$ cat config.mk
export PLATFORM = asap7
export DESIGN_NAME = ex_muldiv_unit
export DESIGN_NICKNAME = d
export VERILOG_FILES = /design/src/rtl/ex_muldiv_unit.sv
export SDC_FILE = /design/constraint.sdc
export NUM_CORES = 2
export LEC_CHECK = 0
export BUFFER_PORTS_ARGS = -buffer_cell BUFx2_ASAP7_75t_R
export CORE_AREA = 1 1 42.3 32.2
export CORNER = TC
export DETAILED_ROUTE_END_ITERATION = 6
export DIE_AREA = 0 0 43.3 33.2
export PLACE_DENSITY_LB_ADDON = 0.12
export SYNTH_ARGS = -nofsm -noshare
export SYNTH_HDL_FRONTEND = slang
export SYNTH_SLANG_ARGS = --single-unit
$ cat constraint.sdc
# times in ps, capacitances in fF
create_clock -name clk -period 4550 [get_ports clk]
set_clock_uncertainty 5 [all_clocks]
set_input_delay 1365 -clock clk [delete_from_list [all_inputs] [get_ports clk]]
set_output_delay 1365 -clock clk [all_outputs]
set_load 2 [all_outputs]
$ cat src/rtl/ex_muldiv_unit.sv
// Iterative RISC-V M-extension execute unit: fixed-latency multiplier and a
// radix-2 restoring divider behind a single valid/ready request/result handshake.
module ex_muldiv_unit #(
    parameter int unsigned XLEN       = 32,
    parameter int unsigned MUL_STAGES = 2,
    parameter int unsigned TAG_W      = 5
) (
    input  logic             clk,
    input  logic             rst,
    input  logic             i_flush,
    input  logic             i_valid,
    output logic             o_ready,
    input  logic [2:0]       i_op,
    input  logic [XLEN-1:0]  i_a,
    input  logic [XLEN-1:0]  i_b,
    input  logic [TAG_W-1:0] i_tag,
    output logic             o_valid,
    input  logic             i_ready,
    output logic [XLEN-1:0]  o_result,
    output logic [TAG_W-1:0] o_tag
);

    localparam int unsigned CntW = $clog2(XLEN) + 1;

    typedef enum logic [1:0] {StIdle, StMul, StDiv, StDone} state_e;

    state_e           state_q, state_d;
    logic [CntW-1:0]  cnt_q, cnt_d;
    logic [XLEN-1:0]  quo_q, quo_d;
    logic [XLEN-1:0]  rem_q, rem_d;
    logic [XLEN-1:0]  dvs_q, dvs_d;
    logic             qneg_q, qneg_d;
    logic             rneg_q, rneg_d;
    logic             is_rem_q, is_rem_d;
    logic [XLEN-1:0]  pres_q, pres_d;
    logic [TAG_W-1:0] ptag_q, ptag_d;
    logic [XLEN-1:0]  res_q, res_d;
    logic [TAG_W-1:0] otag_q, otag_d;

    // Multiplier: operands sign/zero-extended to 2*XLEN so a plain product is exact.
    logic              a_sext, b_sext;
    logic [2*XLEN-1:0] mul_a, mul_b, prod;
    logic [XLEN-1:0]   mul_res;

    always_comb begin
        a_sext  = (i_op[1:0] == 2'd1 || i_op[1:0] == 2'd2) && i_a[XLEN-1];
        b_sext  = (i_op[1:0] == 2'd1) && i_b[XLEN-1];
        mul_a   = {{XLEN{a_sext}}, i_a};
        mul_b   = {{XLEN{b_sext}}, i_b};
        prod    = mul_a * mul_b;
        mul_res = (i_op[1:0] == 2'd0) ? prod[XLEN-1:0] : prod[2*XLEN-1:XLEN];
    end

    // Divider setup decoded at accept.
    logic            div_sgn, a_neg, b_neg, div_zero, div_ovf;
    logic [XLEN-1:0] a_mag, b_mag, special_res;

    always_comb begin
        div_sgn  = ~i_op[0];
        a_neg    = div_sgn & i_a[XLEN-1];
        b_neg    = div_sgn & i_b[XLEN-1];
        a_mag    = a_neg ? (~i_a + 1'b1) : i_a;
        b_mag    = b_neg ? (~i_b + 1'b1) : i_b;
        div_zero = (i_b == '0);
        div_ovf  = div_sgn && (i_a == {1'b1, {(XLEN-1){1'b0}}}) && (i_b == '1);
        if (div_zero) begin
            special_res = i_op[1] ? i_a : '1;
        end else begin
            special_res = i_op[1] ? '0 : i_a;
        end
    end

    // One restoring step: shift in the next dividend bit, trial-subtract the divisor.
    logic [XLEN:0]   rem_sh, diff;
    logic [XLEN-1:0] quo_nx, rem_nx, quo_fin, rem_fin;

    always_comb begin
        rem_sh  = {rem_q, quo_q[XLEN-1]};
        diff    = rem_sh - {1'b0, dvs_q};
        quo_nx  = {quo_q[XLEN-2:0], ~diff[XLEN]};
        rem_nx  = diff[XLEN] ? rem_sh[XLEN-1:0] : diff[XLEN-1:0];
        quo_fin = qneg_q ? (~quo_nx + 1'b1) : quo_nx;
        rem_fin = rneg_q ? (~rem_nx + 1'b1) : rem_nx;
    end

    always_comb begin
        state_d  = state_q;
        cnt_d    = cnt_q;
        quo_d    = quo_q;
        rem_d    = rem_q;
        dvs_d    = dvs_q;
        qneg_d   = qneg_q;
        rneg_d   = rneg_q;
        is_rem_d = is_rem_q;
        pres_d   = pres_q;
        ptag_d   = ptag_q;
        res_d    = res_q;
        otag_d   = otag_q;

        if (i_flush) begin
            state_d = StIdle;
        end else begin
            unique case (state_q)
                StIdle: begin
                    if (i_valid) begin
                        ptag_d = i_tag;
                        cnt_d  = '0;
                        if (!i_op[2]) begin
                            if (MUL_STAGES == 1) begin
                                state_d = StDone;
                                res_d   = mul_res;
                                otag_d  = i_tag;
                            end else begin
                                state_d = StMul;
                                pres_d  = mul_res;
                            end
                        end else if (div_zero || div_ovf) begin
                            state_d = StDone;
                            res_d   = special_res;
                            otag_d  = i_tag;
                        end else begin
                            state_d  = StDiv;
                            quo_d    = a_mag;
                            rem_d    = '0;
                            dvs_d    = b_mag;
                            qneg_d   = a_neg ^ b_neg;
                            rneg_d   = a_neg;
                            is_rem_d = i_op[1];
                        end
                    end
                end
                StMul: begin
                    if (cnt_q == CntW'(MUL_STAGES - 2)) begin
                        state_d = StDone;
                        res_d   = pres_q;
                        otag_d  = ptag_q;
                    end else begin
                        cnt_d = cnt_q + 1'b1;
                    end
                end
                StDiv: begin
                    quo_d = quo_nx;
                    rem_d = rem_nx;
                    cnt_d = cnt_q + 1'b1;
                    if (cnt_q == CntW'(XLEN - 1)) begin
                        state_d = StDone;
                        res_d   = is_rem_q ? rem_fin : quo_fin;
                        otag_d  = ptag_q;
                    end
                end
                StDone: begin
                    if (i_ready) begin
                        state_d = StIdle;
                    end
                end
                default: state_d = StIdle;
            endcase
        end
    end

    always_ff @(posedge clk) begin
        if (rst) begin
            state_q  <= StIdle;
            cnt_q    <= '0;
            quo_q    <= '0;
            rem_q    <= '0;
            dvs_q    <= '0;
            qneg_q   <= 1'b0;
            rneg_q   <= 1'b0;
            is_rem_q <= 1'b0;
            pres_q   <= '0;
            ptag_q   <= '0;
            res_q    <= '0;
            otag_q   <= '0;
        end else begin
            state_q  <= state_d;
            cnt_q    <= cnt_d;
            quo_q    <= quo_d;
            rem_q    <= rem_d;
            dvs_q    <= dvs_d;
            qneg_q   <= qneg_d;
            rneg_q   <= rneg_d;
            is_rem_q <= is_rem_d;
            pres_q   <= pres_d;
            ptag_q   <= ptag_d;
            res_q    <= res_d;
            otag_q   <= otag_d;
        end
    end

    assign o_ready  = (state_q == StIdle);
    assign o_valid  = (state_q == StDone);
    assign o_result = res_q;
    assign o_tag    = otag_q;

endmodule

## Word-level counts from Yosys, hierarchy flattened

Cells that the tools add are included.

| word-level totals | value |
|---|---|
| bits in registers | 181 |
| input bits | 77 |
| output and inout bits | 39 |
| logic and storage cells | 107 |

| cells by class | value |
|---|---|
| eq/ne operators | 16 |
| bitwise gates (word level) | 12 |
| multipliers | 1 |
| muxes and demuxes | 40 |
| reductions and logical operators | 20 |
| add/subtract/negate cells | 6 |

Operators with widths:

| kind | count |
|---|---|
| two-way mux 32 bit | 21 |
| adder 32 x 1 -> 32 bit (second input constant) | 4 |
| NOT 32 bit | 4 |
| one-hot mux 32 bit (2 select lines) | 2 |
| one-hot mux 32 bit (3 select lines) | 1 |
| equality test 32 bit (second input constant) | 2 |
| multiplier 33 x 33 -> 64 bit | 1 |
| subtractor 33 x 32 -> 33 bit | 1 |
| logical NOT 32 bit | 1 |
| two-way mux 5 bit | 5 |
| one-hot mux 6 bit (3 select lines) | 1 |
| one-hot mux 5 bit (3 select lines) | 1 |
| two-way mux 6 bit | 2 |
| AND reduction 4 bit | 3 |
| two-way mux 2 bit | 5 |
| != test 2 bit (second input constant) | 5 |
| AND reduction 5 bit | 2 |
| one-hot mux 2 bit (4 select lines) | 1 |
| AND reduction 7 bit | 1 |
| adder 6 x 1 -> 6 bit (second input constant) | 1 |
| equality test 2 bit (second input constant) | 3 |
| equality test 6 x 5 -> 1 bit (second input constant) | 1 |
| logical NOT 6 bit | 1 |
| != test 2 x 1 -> 1 bit (second input constant) | 3 |
| 12 further kinds | 23 |

## Depth between registers and ports, before layout

| depth | value |
|---|---|
| depth after elaboration | 8 |
| mapped depth | 44 |
| gate-level depth less buffers | 39 |

## Least setup slack after synthesis

No wires, ideal clock.

| path | value |
|---|---|
| kind | input -> register |
| start | in i_a[1] |
| end | reg pres_q[18] |
| stages on the path | 44 |
| arrival time | 2,581.9 ps |
| buffers on the path | 5 |
| data required time | 4,524.6 ps |
| library setup time | 20.4 ps |
| setup slack | 1,942.8 ps |
| path through | BUFx2 BUFx2 BUFx2 BUFx2 BUFx2 AND2x2 FAx1 INVx1 FAx1 INVx1 FAx1 INVx1 AND3x1 AO21x1 AO22x1 AO32x1 XOR2x2 XNOR2x2 [8 not listed] INVx1 FAx1 INVx1 MAJx2 OA211x2 OA21x2 OA21x2 OA21x2 OA21x2 OA21x2 OA21x2 OR3x1 OA211x2 OR3x1 OA211x2 XOR2x2 OA211x2 AOI211x1 |

| on the way | value |
|---|---|
| word-level cells in the longest chain between the ends | 2 |

Ends and longest elaborated chain:

| item | line | source |
|---|---|---|
| start: declaration | 14 | `input logic [XLEN-1:0] i_a,` |
| multiplier 33 x 33 -> 64 bit | 50 | `prod = mul_a * mul_b;` |
| two-way mux 32 bit | 51 | `mul_res = (i_op[1:0] == 2'd0) ? prod[XLEN-1:0] : prod[2*XLEN-1:XLEN];` |
| end signal: assignment | 184 | `pres_q <= pres_d;` |
| end: declaration | 35 | `logic [XLEN-1:0] pres_q, pres_d;` |

Every way passes these cells.
A chain may end at the register's enable or synchronous reset.

## Worst setup path in the final report

Same ends and word-level chain as after synthesis.

==> metrics.md <==
| Metric | Value |
|---|---|
| NumNets Final | `7988` |
| Pre-CTS setup slack | `1900 ps` |
| Synth top area cells | `FAx1, AND2x2, INVx1` |
| Clock-pin transition on the worst setup and hold timing paths | `15 ps` |
| Post_cts resized | `0` |
| CP max stage delay | `72 ps` |
| Hold path startpoint | `o_result[29]$_SDFFE_PP0P_` |
| CP Max Fanout | `26` |
| Die area | `1440 µm²` |
| Cells after Synth | `7118` |
| Num CTS Buffers | `17` |
| FF/Latch Area | `52.8 µm²` |
| Antenna Diode Count | `0` |
| Slew Viols, Final | `0` |
| Worst hold path type | `flip-flop to flip-flop` |
| Yosys top cell by area | `FAx1` |
| Residual DRC count | `0` |
| Min cycle time layout | `2589 ps` |
| Postcts setup bufs | `0` |
| Achievable Freq | `0.386 GHz` |
| CTS tree | `built` |
| Grt M2 use | `41.6%` |
| Final Wtd Congestion | `0.660` |
| Routed vias/inst | `7.82` |
| Worst-margin pin slew | `242 ps` |
| Distinct cell type count after synthesis | `40` |
| Total length of routed wires | `20.2 mm` |
| Cell Rows | `115` |
| Final worst setup slack | `1961 ps` |
| Synthesized area per cell | `0.107 µm²` |
| Post-Layout Cell Count | `7197` |
| Async SR Flop Fraction | `0%` |
| P&R area growth vs syn | `-0.0115%` |
| YS warnings | `1` |
| Max_cap viols | `0` |
| Clock tree buffer depth | `2` |
| Chip width | `43.3 µm` |
| Hold Path End | `o_result[29]$_SDFFE_PP0P_` |
| Post-DR wirelength/cell | `2.81 µm` |
| Vias in the first global route | `51900` |
| Global routing M3 resource utilization | `31.6%` |
| Layout cell share with drive strength beyond 1 | `35.9%` |
| CP startpoint | `i_a[1]` |
| Cts hold-fix bufs | `0` |
| Slowest-stage cell, CP | `FAx1` |
| CTS sink cnt | `181` |
| Post-DP HPWL | `15.8 mm` |
| Multi-input logic area | `593 µm²` |
| Ys flop type | `DFFHQNx1` |
| Core Footprint | `1280 µm²` |
| Global-route layer with the greatest usage | `M2` |
| Slew margin rel. | `24.5%` |
| GRT Overall Usage | `17.1%` |
| Dpl cells | `7165` |
| Clock Latency Late Sink | `85 ps` |
| Vias | `56300` |
| Largest net degree at the start of global routing | `75` |
| I/O Buffers | `115` |
| Cell area after synthesis | `762 µm²` |
| Sequential element share of the synthesized area | `6.93%` |
| R2R Setup Slk | `3688 ps` |
| Initial DRC count | `1641` |
| Setup TNS | `0 ps` |
| Yosys reg bits | `181` |
| FILL cells | `7406` |
| Worst r2r dst | `o_result[29]$_SDFFE_PP0P_` |
| Most frequent cells in the layout | `INVx1, AND2x2, FAx1` |
| Hold path depth | `1` |
| # setup viols final | `0` |
| Crit Path Category | `input pin to flip-flop` |
| Drt first pass iters | `6` |
| H-tree Lvls | `4` |
| Share of the synthesized area in the top cell type | `27.2%` |
| Commonest non-fill, non-tap cell in the layout | `INVx1` |
| Die Y | `33.2 µm` |
| Grt total ovfl | `0` |
| Depth of the most critical reg-to-reg path | `18` |
| # IOs | `116` |
| CP startpoint kind | `input pin` |
| Initial Util | `59.5%` |
| DRT antenna net count | `0` |
| Critical Path Sink Type | `flip-flop` |
| CP required | `4605 ps` |
| GR Layer Usage M4 | `7.74%` |
| Syn Nets | `8210` |
| First-pass GRT wire length | `30.4 mm` |
| Outcome | `completed` |
| Reg-to-Reg Start | `dvs_q[0]$_SDFFE_PP0P_` |
| RSZ-0062 raised after global routing | `false` |
| CTS root buffer | `BUFx8` |
| Final Hold Fails | `0` |
| Data arrival, critical path | `2643 ps` |
| Final Cycle Share | `56.9%` |
| Final core occ | `59.5%` |
## registers in the layout, summed over array words and instances, names as in the netlist
name,flops
dvs_q,32
o_result,32
qneg_q,1
cnt_q,6
is_rem_q,1
rem_q,32
state_q,2
rneg_q,1
quo_q,32
ptag_q,5
pres_q,32
o_tag,5
## logic make-up after synthesis
group                    after synthesis  synth area share, %
AO/OA/AOI/OAI                        919                 13.9
adder cells (fa/ha/maj)             1165                 29.8
buffers and inverters               2380                 15.3
flip-flops                           181                 6.93
AND/OR/NAND/NOR                     1904                 22.2
XOR/XNOR                             569                 12.0
## final cells by class
class	instances	area share, %
Multi-Input combinational cell	4557	77.8
Clock inverter	15	0.352
Timing Repair Buffer	186	1.92
Tap cell	288	1.10
Sequential cell	181	6.93
Inverter	1953	11.2
Clock buffer	17	0.696
## cell usage after synthesis, types with 121 or more instances
cell      number
AND3x1       121
BUFx2        424
MAJx2        150
XOR2x2       199
INVx1       1953
FAx1        1015
NOR2x1       136
DFFHQNx1     181
AO21x1       257
AND2x2      1096
XNOR2x2      370
OA21x2       128
NAND2x1      257
OA211x2      200
## worst max-delay path by stage
stage	to	slack, ps	cells past startpoint
4_1_cts	pres_q[18]$_SDFFE_PP0P_	1975	42
5_1_grt	pres_q[18]$_SDFFE_PP0P_	1931	42
3_5_place_dp	pres_q[28]$_SDFFE_PP0P_	1900	42
6_report	pres_q[18]$_SDFFE_PP0P_	1961	42
2_1_floorplan	pres_q[18]$_SDFFE_PP0P_	1943	44
3_3_place_gp	pres_q[28]$_SDFFE_PP0P_	1905	42
## layer usage
layer / share of wire [%] / wire length [µm] / vias to the layer above
M1: - / - / 18500
M2: 33 / 6740 / 32400
M3: 45 / 9100 / 4978
M4: 19 / 3770 / 326
M5: 2.9 / 595 / 10
M6: 0.13 / 27 / 0
M7: 0 / 0 / -
## metrics by stage
stage / hold slack [ps] / area [µm²]
finish: 52.6 / 762
global route: 56.1 / 762
CTS: 53.8 / 762
detailed placement: 52.9 / 754
global placement: 53.1 / 754
floorplan: 50.9 / 762
## critical path: cells and delay by family
kind | cells | cell delay (ps)
AOI/OAI and AO/OA | 15 | 437
adders and majority gates | 6 | 230
buffers and inverters | 9 | 222
xor gates and xnor gates | 6 | 204
and+or+nand+nor | 6 | 156
Power is left out: the tool's default activity adds up to more than one toggle a clock period on the data nets, which glitch-free logic cannot reach.
